**config.mk**
```make
export PLATFORM = ihp-sg13g2
export DESIGN_NAME = hazard_ctrl
export DESIGN_NICKNAME = d
export VERILOG_FILES = /design/src/rtl/hazard_ctrl.sv
export SDC_FILE = /design/constraint.sdc
export NUM_CORES = 1
export LEC_CHECK = 0
export BUFFER_PORTS_ARGS = -buffer_cell sg13g2_buf_2
export CORE_AREA = 18 18 81 84
export DETAILED_ROUTE_END_ITERATION = 6
export DIE_AREA = 0 0 99 102
export GPL_TIMING_DRIVEN = 0
export PLACE_DENSITY_LB_ADDON = 0.2
export SETUP_SLACK_MARGIN = 0.3
export SKIP_LAST_GASP = 1
export SYNTH_ARGS = -nofsm -noshare
export SYNTH_HDL_FRONTEND = slang
export SYNTH_SLANG_ARGS = --single-unit
```
**constraint.sdc**
```tcl
create_clock -name clk -period 1.2 [get_ports clk]
set_input_delay 0.18 -clock clk [delete_from_list [all_inputs] [get_ports clk]]
set_output_delay 0.18 -clock clk [all_outputs]
set_load 0.02 [all_outputs]
```
**src/rtl/hazard_ctrl.sv**
```systemverilog
// rtl/hazard_ctrl.sv - load-use / branch-operand hazard detection and PC hold sequencing
module hazard_ctrl #(
  parameter int REG_ADDR_W = 5
) (
  input  logic                  clk,
  input  logic                  reset,
  input  logic [REG_ADDR_W-1:0] id_rs1,
  input  logic [REG_ADDR_W-1:0] id_rs2,
  input  logic                  id_rs1_used,
  input  logic                  id_rs2_used,
  input  logic                  id_is_branch,
  input  logic                  id_branch_taken,
  input  logic [REG_ADDR_W-1:0] ex_rd,
  input  logic                  ex_reg_write,
  input  logic                  ex_mem_read,
  input  logic [REG_ADDR_W-1:0] mem_rd,
  input  logic                  mem_mem_read,
  output logic                  stall,
  output logic                  stall_twice,
  output logic                  flush_idex,
  output logic                  flush_ifid,
  output logic                  busy
);

  typedef enum logic [1:0] {
    IDLE    = 2'd0,
    HOLD    = 2'd1,
    RELEASE = 2'd2
  } state_t;

  state_t state;
  state_t state_nxt;

  // Operand matches against EX and MEM destinations; register 0 is hardwired
  // and can never be the source of a hazard.
  logic rs1_ex_match;
  logic rs2_ex_match;
  logic rs1_mem_match;
  logic rs2_mem_match;
  logic ex_match;
  logic mem_match;
  logic ex_load;
  logic hz_two;
  logic hz_one;

  assign rs1_ex_match  = id_rs1_used && (id_rs1 == ex_rd)  && (ex_rd  != '0);
  assign rs2_ex_match  = id_rs2_used && (id_rs2 == ex_rd)  && (ex_rd  != '0);
  assign rs1_mem_match = id_rs1_used && (id_rs1 == mem_rd) && (mem_rd != '0);
  assign rs2_mem_match = id_rs2_used && (id_rs2 == mem_rd) && (mem_rd != '0);
  assign ex_match      = rs1_ex_match  || rs2_ex_match;
  assign mem_match     = rs1_mem_match || rs2_mem_match;
  assign ex_load       = ex_mem_read && ex_reg_write;

  // A branch comparing in ID against a load still in EX needs the data from WB,
  // two cycles away; every other dependency is resolved by a single hold.
  assign hz_two = id_is_branch && ex_load && ex_match;
  assign hz_one = (!hz_two && ex_load && ex_match)
               || (id_is_branch && ex_reg_write && !ex_mem_read && ex_match)
               || (id_is_branch && mem_mem_read && mem_match);

  // State register; reset abandons any hold sequence in progress.
  always_ff @(posedge clk) begin
    if (reset) begin
      state <= IDLE;
    end else begin
      state <= state_nxt;
    end
  end

  // Next state: only the two-cycle hazard leaves IDLE, then HOLD/RELEASE run unconditionally.
  always_comb begin
    state_nxt = state;
    case (state)
      IDLE:    if (hz_two) state_nxt = HOLD;
      HOLD:    state_nxt = RELEASE;
      RELEASE: state_nxt = IDLE;
      default: state_nxt = IDLE;
    endcase
  end

  // Mealy outputs; all forced low while reset is asserted.
  always_comb begin
    stall       = 1'b0;
    stall_twice = 1'b0;
    flush_idex  = 1'b0;
    flush_ifid  = 1'b0;
    busy        = 1'b0;
    if (!reset) begin
      case (state)
        IDLE: begin
          if (hz_two) begin
            stall_twice = 1'b1;
            stall       = 1'b1;
            flush_idex  = 1'b1;
          end else if (hz_one) begin
            stall       = 1'b1;
            flush_idex  = 1'b1;
          end else begin
            // A stalled branch is not resolved yet, so redirect only when not stalling.
            flush_ifid  = id_branch_taken;
          end
        end
        HOLD: begin
          stall      = 1'b1;
          flush_idex = 1'b1;
          busy       = 1'b1;
        end
        RELEASE: begin
          // The PC hold counter needs stall low here to reload and clear.
          flush_ifid = id_branch_taken;
          busy       = 1'b1;
        end
        default: begin
          busy = 1'b0;
        end
      endcase
    end
  end

endmodule
```
==> flow_summary.rst, run 1 <==
.. list-table::
   :header-rows: 1

   * - Metric
     - Value
   * - Wire length of the first global-routing pass
     - between 3000 and 4000 um
   * - Number of sinks on the clock net
     - 2
   * - DR WL Metal4
     - 0 um
   * - Slew @ Worst Pin
     - approximately 0.22 ns
   * - Clock tree from TritonCTS
     - done
   * - Initial antenna violation count
     - 0
   * - Slew Limit Headroom
     - 91.3%
   * - Outcome
     - finished, violations left
   * - Largest delay contributor family on the critical path
     - buffers and inverters
   * - Worst Setup End Kind
     - output port
   * - Fraction of the mapped netlist area in compound gates
     - roughly 4.2%
   * - Most used cell, CP
     - nor4_2
   * - Category of the worst setup path launch point
     - input port
   * - Height of the die
     - ~100 um
   * - Placeable core region
     - ~4000 um^2
   * - Share of cell area taken by muxes after synthesis
     - 0%
   * - Maximum ir drop on the vdd rail
     - between 700 and 800 uV
   * - Hold-fix buffers at CTS
     - 0
   * - R2R depth
     - 3
   * - Final Skew
     - between 0.0015 and 0.002 ns
   * - Period minus WS final
     - between 1 and 1.5 ns
   * - Area overhead of the layout relative to synthesis
     - 80.0%
   * - Sequential area share after synthesis
     - about an eighth
   * - Top Ports
     - 34
   * - Clock latency reported for the late side of the worst-skew pair
     - about 0.13 ns
   * - Simple-gate share of the synthesized area
     - about two fifths
   * - Area share of the leading cell type in the synthesized netlist
     - around a third
   * - DRT iter0 DRCs
     - 20
   * - Max-fanout violation count
     - 0
   * - Final setup violation count
     - 3
   * - Number of flip-flops under the largest register name
     - 2
   * - Leak Pwr
     - about 170 nW
   * - Most frequently used flop master after synthesis
     - dfrbpq_1
   * - Cell area power density
     - ~230 nW/um^2
   * - Largest register by flop count
     - state
   * - Pin count of the biggest net entering global routing
     - 6
   * - Initial Utilization
     - a little under a fifth
   * - H-tree lvl count
     - 1
   * - Most frequent standard cell in the layout excluding fill and tap cells
     - buf_2
   * - Final weighted congestion of routability-driven global placement
     - roughly 0.54
   * - Fmax achieved
     - between 700 and 800 MHz
   * - Number of antenna-violating nets in the routed design
     - 0
   * - Chip Width
     - 99 um
   * - Overall global routing resource usage
     - under 10%
   * - Critical path class
     - input port to output port
   * - Final cell count without fillers
     - 99
   * - Post-route Metal2 wirelength
     - ~1300 um
   * - Mean cell area of the mapped netlist
     - between 10 and 15 um^2
   * - Hold_ws
     - between 0.2 and 0.3 ns
   * - Setup repair after global routing missed its margin
     - true
   * - Root buffer selected by CTS
     - buf_2
   * - Max_cap viols
     - 0
   * - Tap cell count
     - 0
   * - Worst-path maximum fanout
     - 3
   * - CP max stage delay
     - 0.14 ns
   * - Count of final max-slew check failures
     - 0
   * - Final Hold Violating Endpoints
     - 0
   * - Cell accounting for the most synthesized area
     - xor2_1
   * - Worst path depth
     - 9
   * - CTS clk-pin slew, worst paths
     - 0.02 ns
   * - XOR/XNOR Fraction of Synth Area
     - between 40 and 50%
   * - Buffers from clock root to sink, at most
     - 2
   * - Die area
     - 10100 um^2
   * - Share of the clock period used by the worst path
     - 107%
   * - Routed len/inst
     - ~26 um
   * - Top cells by area in the synthesized netlist
     - xor2_1 (32%), dfrbpq_1 (13%), nor4_1 (12%), xnor2_1 (9.9%), and2_1 (6.2%)
   * - Commonest non-fill, non-tap cells in the layout
     - buf_2 (32), xor2_1 (16), nor4_2 (9)
   * - Critical path cell sequence
     - buf_2, xor2_1, nor4_2, a22oi_1, buf_1, buf_1, nor4_2, nor4_2, buf_2
   * - Count of TritonRoute iterations in the first routing pass
     - 3
   * - Class of the worst hold path
     - input port to flop
   * - FF+latch count, synth
     - 2
   * - Number of buffers inserted during clock tree synthesis
     - 3
   * - Combined buffer and inverter count along the critical path
     - 4
   * - Data required time of the worst path
     - between 1 and 1.5 ns
   * - Total routed wirelength
     - roughly 2500 um
   * - Final Util
     - around 33%
   * - Accumulated negative setup slack
     - -0.134 ns
   * - Critical-path cell with the highest stage delay
     - nor4_2
   * - Number of standard-cell rows in the floorplan
     - 17
   * - Number of I/O port buffers
     - 33
   * - Count of yosys warnings during synthesis
     - 1
   * - Worst slack after detailed placement
     - -0.0938 ns
   * - Main combinational cell family by area after synthesis
     - XOR/XNOR gates
   * - Post-synthesis instance area
     - between 700 and 800 um^2
   * - Crit path arrival time
     - 1.10 ns
   * - Aggregate global routing overflow
     - 0
   * - Post-synthesis cell type count
     - 17
   * - Detailed-route via count
     - 511
   * - Vias per std cell
     - 5.16
   * - Violations in the final reports
     - setup timing
   * - Vias in the first global route
     - about 590
   * - Metal3 WL post-DR
     - approximately 1200 um
   * - Instance count of the mapped netlist
     - 55
   * - DRC viols
     - 0
   * - Number of nets in the final layout
     - between 100 and 150
   * - Registers with the most flip-flops
     - state: 2 flops
   * - Final worst setup slack
     - -0.0780 ns
   * - Antenna cells
     - 0
   * - Cell depth of the worst min-delay path
     - 3
   * - Share of post-route cells with drive strength above 1
     - between 40% and 50%
   * - Placed instance count
     - 89
==> per-layer routing <==
layer / part of all wire [%] / GRT usage [%] / up-vias
Metal1: - / - / 285
Metal5: 0 / 0 / -
Metal2: 53 / 8.70 / 226
Metal3: 47 / 5.91 / 0
Metal4: 0 / 0 / 0
==> Yosys cell counts (2+ instances only) <==
cell,instances
nor4_2,2
nand2b_1,2
nor2_1,3
a22oi_1,2
dfrbpq_1,2
xor2_1,16
nand3_1,2
and2_1,5
xnor2_1,5
nor4_1,8
nor3_1,2
==> worst min-delay path, delay by kind of cell <==
family / cells / cell delay [ns]
buffers and inverters: 1 / 0.07
AND/OR/NAND/NOR: 2 / 0.12
==> per-stage QoR <==
step                      power [mW]  cell area [um^2]
after floorplan                0.143               757
after global placement         0.197              1060
after detailed placement       0.198              1060
after CTS                      0.293              1260
after global routing           0.325              1330
final                          0.300              1330
==> worst paths after layout <==
| path | from | endpoint | slack (ns) |
|---|---|---|---|
| hold reg to reg | state[0] | state[0] | 0.36 |
| setup reg to reg | state[1] | state[0] | 0.39 |
| hold / removal | ex_mem_read | state[0] | 0.28 |
| setup / recovery | id_rs1[1] | flush_ifid | -0.08 |
==> kinds of logic after synthesis <==
family,Yosys count
XOR/XNOR,21
other,1
AND/OR/NAND/NOR,27
buffers and inverters,1
AO/OA/AOI/OAI,3
flip-flops,2
==> power by group <==
| part | internal [mW] | switching, mW |
|---|---|---|
| Sequential | 0.0906 | 0.000161 |
| Clock | 0.0485 | 0.0250 |
| Combinational | 0.0785 | 0.0567 |
==> area by class of cell <==
cell class	instances	area, um^2
clock buffers	3	27.2
repair buffers	40	477
multi-input cells	51	700
plain buffers	1	9.07
tie cells	2	14.5
flip-flops and latches	2	98.0
fillers	287	2680
==> what timing repair did <==
item,4_1_cts,5_1_grt
setup endpoints to repair,4,5
gates resized for setup,10,6
setup buffers,4,3
pin swaps,11,6
No activity file was read; power rests on OpenSTA's default activity.
==> run 2: changes to the inputs <==
Settings changed: ABC_AREA set to 1, PLACE_DENSITY_LB_ADDON 0.2 to unset, SKIP_CTS_REPAIR_TIMING set to 1.
==> run 2 against run 1 <==
- the flow now finishes without violations
- core utilization increased by 6.1 points
- final area increased by 18%
- global-route usage up 0.16 points
- count of clock-buffer cells in the layout unchanged
- combinational power rose by 23%
- critical path type unchanged
==> flow_summary.rst, run 2 <==
.. list-table::
   :header-rows: 1

   * - Metric
     - Value
   * - Maximum ir drop on the vdd rail
     - 3000 uV (+300%)
   * - Final cell area excluding filler cells
     - 1570 um^2 (+18%)
   * - Vias in the first global route
     - 648 (+9.5%)
   * - Metal3 WL post-DR
     - 1120 um (-6.8%)
   * - DRT iter0 DRCs
     - 49 (+150%)
   * - Share of post-route cells with drive strength above 1
     - 40.9% (-7.5 points)
   * - Cell depth of the worst min-delay path
     - 2 (-1)
   * - Detailed-route via count
     - 636 (+24%)
   * - Data required time of the worst path
     - 1.02 ns (about the same)
   * - Area overhead of the layout relative to synthesis
     - 78.4%
   * - Post-route Metal2 wirelength
     - 1550 um (+16%)
   * - Wire length of the first global-routing pass
     - 4080 um (+6.2%)
   * - Number of flip-flops under the largest register name
     - 2 (unchanged)
   * - Critical-path cell with the highest stage delay
     - xor2_1
   * - R2R depth
     - 3 (unchanged)
   * - Pin count of the biggest net entering global routing
     - 6 (unchanged)
   * - Placed instance count
     - 124 (+39%)
   * - Slew @ Worst Pin
     - 0.143 ns (-0.0760 ns)
   * - Launching instance or port of the critical path
     - id_rs1[0]
   * - Height of the die
     - 102 um (unchanged)
   * - Tap cell count
     - 0 (unchanged)
   * - Net switching power of the design
     - 82.1 uW (+0.26%)
   * - Period minus WS final
     - 1.15 ns (-0.127 ns)
   * - Most frequently used flop master after synthesis
     - dfrbpq_1
   * - Class of the worst hold path
     - input port to flop
   * - Cell accounting for the most synthesized area
     - xor2_1
   * - Gate power share
     - 50.8% (+5.7 points)
   * - Placeable core region
     - 4010 um^2 (unchanged)
   * - Clock tree from TritonCTS
     - done
   * - Count of yosys warnings during synthesis
     - 1 (unchanged)
   * - Clock network fraction of design power
     - 21.5% (-3.1 points)
   * - Leak Pwr
     - 167 nW (-3.9%)
   * - Top cells by area in the synthesized netlist
     - xor2_1 (18%), nand2_1 (14%), nor2_1 (12%), dfrbpq_1 (11%), nand3_1 (6.2%)
   * - Mean cell area of the mapped netlist
     - 9.78 um^2 (-27%)
   * - Filler cell count
     - 270 (-5.9%)
   * - Outcome
     - finished clean
   * - Leading cell type by number of instances after synthesis
     - nand2_1
   * - Registers with the most flip-flops
     - state: 2 flops
   * - Buffers from clock root to sink, at most
     - 2 (unchanged)
   * - Final Skew
     - 0.000431 ns (-0.00114 ns)
   * - Commonest non-fill, non-tap cells in the layout
     - buf_2 (23), nand2_1 (14), nor2_1 (13)
   * - Crit path arrival time
     - 0.97 ns (-0.13 ns)
   * - Total routed wirelength
     - 2760 um (+8.5%)
   * - CP max stage delay
     - 0.09 ns (-0.05 ns)
   * - Worst R2R Start
     - state[1]
   * - Dpl hpwl
     - 2390 um
   * - Count of final max-slew check failures
     - 0 (unchanged)
   * - Final Hold Violating Endpoints
     - 0 (unchanged)
   * - Worst Setup End Kind
     - output port
   * - Cell-internal power
     - 246 uW (+13%)
   * - Category of the worst setup path launch point
     - input port
   * - Fmax achieved
     - 869 MHz (+11%)
   * - Final cell count without fillers
     - 127 (+28%)
   * - Register-to-register setup slack
     - 0.52 ns (+0.13 ns)
   * - WHS Endpoint
     - state[1]
   * - Flop pwr share
     - 27.7% (-2.6 points)
   * - Post-synthesis cell type count
     - 20 (+3)
   * - Post-synthesis instance area
     - 880 um^2 (+19%)
   * - Aggregate global routing overflow
     - 0 (unchanged)
   * - Chip Width
     - 99 um (unchanged)
   * - Cell area power density
     - 209 nW/um^2 (-7.5%)
   * - Share of total power consumed by net switching
     - 25.0% (-2.3 points)
   * - Initial antenna violation count
     - 0 (unchanged)
   * - Clock latency reported for the late side of the worst-skew pair
     - 0.13 ns (about the same)
   * - RR Endpoint
     - state[0]
   * - Critical path class
     - input port to output port
   * - DRC viols
     - 0 (unchanged)
   * - H-tree lvl count
     - 1 (unchanged)
   * - Max-fanout violation count
     - 0 (unchanged)
   * - Most frequent cells after synthesis
     - nand2_1 (17), nor2_1 (14), xor2_1 (11)
   * - Area share of the leading cell type in the synthesized netlist
     - 18.1% (-13 points)
   * - Number of sinks on the clock net
     - 2 (unchanged)
   * - Number of nets in the final layout
     - 158 (+22%)
   * - Accumulated negative setup slack
     - 0 ns (+0.134 ns)
   * - Hold path start
     - reset
   * - Number of I/O port buffers
     - 33 (unchanged)
   * - Worst-path maximum fanout
     - 2 (-1)
   * - Most frequent standard cell in the layout excluding fill and tap cells
     - buf_2
   * - Instance count of the mapped netlist
     - 90 (+64%)
   * - Vias per std cell
     - 5.01 (-3.0%)
   * - Share of the clock period used by the worst path
     - 95.9% (-11 points)
   * - Initial Utilization
     - 21.9% (+3.6 points)
   * - Number of antenna-violating nets in the routed design
     - 0 (unchanged)
   * - Slew Limit Headroom
     - 94.3% (+3.0 points)
   * - Antenna cells
     - 0 (unchanged)
   * - Final weighted congestion of routability-driven global placement
     - 0.512 (-5.2%)
   * - Count of TritonRoute iterations in the first routing pass
     - 4 (+1)
   * - Largest register by flop count
     - state
   * - Number of standard-cell rows in the floorplan
     - 17 (unchanged)
   * - Setup repair after global routing missed its margin
     - true
   * - Die area
     - 10100 um^2 (unchanged)
   * - CTS clk-pin slew, worst paths
     - 0.02 ns (about the same)
   * - DR WL Metal4
     - 83 um (+83 um)
   * - Number of buffers inserted during clock tree synthesis
     - 3 (unchanged)
   * - Critical path cell sequence
     - buf_2, xor2_1, nor2_1, nand3_1, nand2_1, nand3_1, nand2_2, nor2b_2, nor2b_2, buf_2, buf_8
   * - Routed len/inst
     - 21.7 um (-15%)
   * - DP Area
     - 1190 um^2 (+13%)
   * - Sequential area share after synthesis
     - 11.1% (-2.2 points)
   * - Final Util
     - 39.1% (+6.1 points)
   * - Top Ports
     - 34 (unchanged)
   * - Root buffer selected by CTS
     - buf_2
   * - Max_cap viols
     - 0 (unchanged)
   * - FF+latch count, synth
     - 2 (unchanged)
   * - Overall global routing resource usage
     - 3.74% (+0.16 points)
   * - Final setup violation count
     - 0 (-3)
run 2: changes by cell type after synthesis, moves of 5 or more:
cell and delta:
inv_1 +8, and2_1 -5, xor2_1 -5, nor2_1 +11, nor4_1 -7, nor2b_1 +5
xnor2_1 -5, nand2_1 +17
run 2: kinds of logic (layout without fill, tap and decap cells):
| kind of cell | after synthesis | after routing | synth area share [%] |
|---|---|---|---|
| other | 1 | 2 | 0.825 |
| buffers and inverters | 12 | 48 | 8.66 |
| xor gates and xnor gates | 11 | 11 | 18.1 |
| AOI/OAI and AO/OA | 4 | 4 | 4.12 |
| and+or+nand+nor | 60 | 60 | 57.1 |
| DFF | 2 | 2 | 11.1 |
run 2: per-stage QoR:
stage / hold WS (ns) / setup slack (ns) / total power, mW
2_1_floorplan: 0.238 / 0.184 / 0.147
3_3_place_gp: 0.300 / 0.0248 / 0.203
3_5_place_dp: 0.326 / 0.00699 / 0.205
4_1_cts: 0.215 / 0.00651 / 0.275
5_1_grt: 0.222 / -0.0141 / 0.348
6_report: 0.222 / 0.0491 / 0.328
run 2: area by class of cell:
class / instances / area (um^2) / share of cell area (%)
buffer: 1 / 9.07 / 0.578
clock buffer: 3 / 27.2 / 1.73
inverter: 11 / 78.0 / 4.97
multi-input combinational: 75 / 731 / 46.6
sequential: 2 / 98.0 / 6.24
tie: 2 / 14.5 / 0.925
timing repair buffer: 33 / 611 / 39.0
run 2: layer usage:
metal	track usage (%)	share of wire, %	vias to the layer above
Metal3	5.31	41	11
Metal4	0	3.0	0
Metal5	0	0	-
Metal1	-	-	356
Metal2	10.2	56	269
run 2: power groups by stage:
stage / Combinational [mW] / Clock [mW] / Sequential, mW
detailed placement: 0.114 / 0 / 0.0914
floorplan: 0.0559 / 0 / 0.0914
global route: 0.181 / 0.0759 / 0.0907
CTS: 0.114 / 0.0703 / 0.0908
finish: 0.166 / 0.0706 / 0.0908
global placement: 0.111 / 0 / 0.0914
run 2: worst max-delay path by stage:
stage / cells past startpoint / endpoint / slack [ns]
finish: 11 / stall / 0.05
global route: 12 / stall / -0.01
CTS: 13 / stall / 0.007
detailed placement: 13 / stall / 0.007
global placement: 13 / stall / 0.02
floorplan: 9 / stall / 0.18
run 2: critical path: cells and delay by family:
| kind | cells | cell delay [ns] |
|---|---|---|
| xor gates and xnor gates | 1 | 0.09 |
| buffers and inverters | 3 | 0.22 |
| and+or+nand+nor | 7 | 0.46 |
==> run 3: changes to the inputs <==
Settings changed: CORE_AREA 18 18 81 84 to 35 35 98 101, DIE_AREA 0 0 99 102 to 0 0 133 136.
==> run 3 against run 2 <==
- hold slack worse by 0.0073 ns
- setup slack improved by 0.017 ns
- die area rose by 79%
- total power decreased by 7.8%
- register-to-register slack better by 0.04 ns
==> flow_summary.rst, run 3 (synthesis gave the netlist of run 2 again) <==
.. list-table::
   :header-rows: 1

   * - Metric
     - Value
   * - Overall Power
     - 302 uW (-7.8%)
   * - Launching instance or port of the critical path
     - id_rs2[4]
   * - Worst path depth
     - 11 (unchanged)
   * - Critical path endpoint
     - flush_idex
   * - Hold path start
     - reset
   * - Worst-path maximum fanout
     - 2 (unchanged)
   * - RR Endpoint
     - state[0]
   * - Pin count of the biggest net entering global routing
     - 6 (unchanged)
   * - DP Area
     - 1190 um^2 (unchanged)
   * - Buffers from clock root to sink, at most
     - 2 (unchanged)
   * - Outcome
     - finished clean
   * - Largest delay contributor family on the critical path
     - simple AND/OR/NAND/NOR gates
   * - GRT Metal3 Usage
     - 3.44% (-1.9 points)
   * - Placed instance count
     - 124 (unchanged)
   * - Cell area power density
     - 211 nW/um^2 (+1.3%)
   * - Share of total power consumed by net switching
     - 26.3% (+1.2 points)
   * - Net switching power of the design
     - 79.4 uW (-3.3%)
   * - Overall global routing resource usage
     - 2.20% (-1.5 points)
   * - Number of antenna-violating nets in the routed design
     - 0 (unchanged)
   * - Hold_ws
     - 0.215 ns (-0.00730 ns)
   * - Critical-path cell with the highest stage delay
     - xor2_1
   * - Global-route track usage on Metal2
     - 5.63% (-4.5 points)
   * - Height of the die
     - 136 um (+33%)
   * - CTS clk-pin slew, worst paths
     - 0.02 ns (about the same)
   * - Flop pwr share
     - 30.0% (+2.3 points)
   * - Vias per std cell
     - 4.95 (-1.1%)
   * - Maximum ir drop on the vdd rail
     - 1450 uV (-51%)
   * - Placeable core region
     - 3800 um^2 (-5.2%)
   * - Max_cap viols
     - 0 (unchanged)
   * - Number of buffers inserted during clock tree synthesis
     - 3 (unchanged)
   * - Metal4 Track Usage GR
     - 0% (unchanged)
   * - Root buffer selected by CTS
     - buf_2
   * - DRC viols
     - 0 (unchanged)
   * - Data required time of the worst path
     - 1.02 ns (about the same)
   * - Wire length of the first global-routing pass
     - 4230 um (+3.5%)
   * - Gate power share
     - 47.7% (-3.1 points)
   * - Commonest non-fill, non-tap cells in the layout
     - buf_2 (28), xor2_1 (11), nor2_1 (10), nand2_1 (10), nand2_2 (9)
   * - Final Util
     - 37.6% (-1.5 points)
   * - Final weighted congestion of routability-driven global placement
     - 0.519 (+1.4%)
   * - R2R depth
     - 3 (unchanged)
   * - Initial Utilization
     - 23.1% (+1.2 points)
   * - Largest register by flop count
     - state
   * - Total routed wirelength
     - 3130 um (+13%)
   * - Critical path class
     - input port to output port
   * - Number of nets in the final layout
     - 159 (+0.63%)
   * - Setup repair after global routing missed its margin
     - true
   * - Clock tree from TritonCTS
     - done
   * - Filler cell count
     - 264 (-2.2%)
   * - Leak Pwr
     - 158 nW (-5.6%)
   * - Final Hold Violating Endpoints
     - 0 (unchanged)
   * - Slew @ Worst Pin
     - 0.135 ns (-0.00828 ns)
   * - Final setup violation count
     - 0 (unchanged)
   * - Aggregate global routing overflow
     - 0 (unchanged)
   * - Critical path cell sequence
     - buf_2, xor2_1, nor2_2, nand3_1, nand2_1, nand3_1, nand2_2, nor2b_2, nor2b_2, buf_2, buf_8
   * - Die area
     - 18100 um^2 (+79%)
   * - Cell-internal power
     - 223 uW (-9.3%)
   * - Combined buffer and inverter count along the critical path
     - 3 (unchanged)
   * - Registers with the most flip-flops
     - state: 2 flops
   * - Chip Width
     - 133 um (+34%)
   * - Number of sinks on the clock net
     - 2 (unchanged)
   * - Crit path arrival time
     - 0.95 ns (-0.02 ns)
   * - Final cell area excluding filler cells
     - 1430 um^2 (-8.9%)
   * - Most frequent standard cell in the layout excluding fill and tap cells
     - buf_2
   * - Class of the worst hold path
     - input port to flop
   * - Worst slack after detailed placement
     - 0.00321 ns (-0.00377 ns)
   * - Dpl hpwl
     - 2850 um (+19%)
   * - Area overhead of the layout relative to synthesis
     - 62.5%
   * - Count of TritonRoute iterations in the first routing pass
     - 4 (unchanged)
   * - Count of final max-slew check failures
     - 0 (unchanged)
   * - Layer with the highest usage after global routing
     - Metal2
   * - Slew Limit Headroom
     - 94.6% (+0.33 points)
   * - Vias in the first global route
     - 628 (-3.1%)
   * - H-tree lvl count
     - 1 (unchanged)
   * - Tap cell count
     - 0 (unchanged)
   * - Final Skew
     - 0.000279 ns (-0.000152 ns)
   * - Share of post-route cells with drive strength above 1
     - 46.1% (+5.1 points)
   * - Fmax achieved
     - 882 MHz (+1.5%)
   * - Final worst setup slack
     - 0.0662 ns (+0.0171 ns)
   * - Worst R2R Start
     - state[1]
   * - Number of I/O port buffers
     - 33 (unchanged)
   * - Max-fanout violation count
     - 0 (unchanged)
   * - Clock network fraction of design power
     - 22.2% (+0.7 points)
   * - DRT iter0 DRCs
     - 17 (-65%)
   * - Initial antenna violation count
     - 0 (unchanged)
   * - Register-to-register setup slack
     - 0.56 ns (+0.04 ns)
   * - Number of flip-flops under the largest register name
     - 2 (unchanged)
   * - Final cell count without fillers
     - 128 (+0.79%)
   * - Number of standard-cell rows in the floorplan
     - 16 (-1)
   * - Routed len/inst
     - 24.4 um (+13%)
   * - Antenna cells
     - 0 (unchanged)
   * - Period minus WS final
     - 1.13 ns (-0.0171 ns)
   * - CP max stage delay
     - 0.11 ns (+0.02 ns)
   * - Top Ports
     - 34 (unchanged)
   * - Detailed-route via count
     - 634 (-0.31%)
   * - Accumulated negative setup slack
     - 0 ns (unchanged)
   * - Share of the clock period used by the worst path
     - 94.5% (-1.4 points)
   * - Clock latency reported for the late side of the worst-skew pair
     - 0.12 ns (about the same)
   * - Worst Setup End Kind
     - output port
   * - Category of the worst setup path launch point
     - input port
==> run 3: cell types whose count changed in the layout (fill, tap and decap cells not counted), moves of 3 or more <==
cell	before	now
buf_16	5	1
nor2_1	13	10
nand2_2	5	9
nand2_1	14	10
nor2_2	1	4
inv_2	1	4
buf_2	23	28
==> run 3: area by class of cell <==
type                    instances  area (um^2)  area share, %
inverters                      11         72.6           5.08
plain buffers                   1         9.07          0.635
flip-flops and latches          2         98.0           6.85
clock buffers                   3         27.2           1.90
repair buffers                 34          466           32.6
tie cells                       2         14.5           1.02
multi-input cells              75          742           51.9
==> run 3: power by group through the flow <==
| stage | sequential (mW) | combinational (mW) | clock, mW |
|---|---|---|---|
| after global routing | 0.0907 | 0.155 | 0.0713 |
| after CTS | 0.0907 | 0.114 | 0.0683 |
| after floorplan | 0.0914 | 0.0559 | 0 |
| after global placement | 0.0914 | 0.112 | 0 |
| after detailed placement | 0.0914 | 0.113 | 0 |
| final | 0.0908 | 0.144 | 0.0672 |
==> run 3: worst min-delay path by stage <==
stage,slack (ns),cells after the start,end
finish,0.21,2,state[1]
detailed placement,0.31,1,state[1]
CTS,0.22,2,state[1]
global route,0.22,2,state[1]
floorplan,0.24,1,state[1]
global placement,0.31,1,state[1]
==> run 3: routing by layer <==
| layer | vias up | wire [um] | share of wire (%) |
|---|---|---|---|
| Metal3 | 14 | 1380 | 44 |
| Metal1 | 355 | - | - |
| Metal4 | 0 | 55 | 1.8 |
| Metal5 | - | 0 | 0 |
| Metal2 | 265 | 1690 | 54 |
==> run 3: worst register-to-register path: stages, from the launching register on <==
cell	delay [ns]
dfrbpq_1	0.20
nor2_1	0.10
nand4_1	0.14
nor2_1	0.08
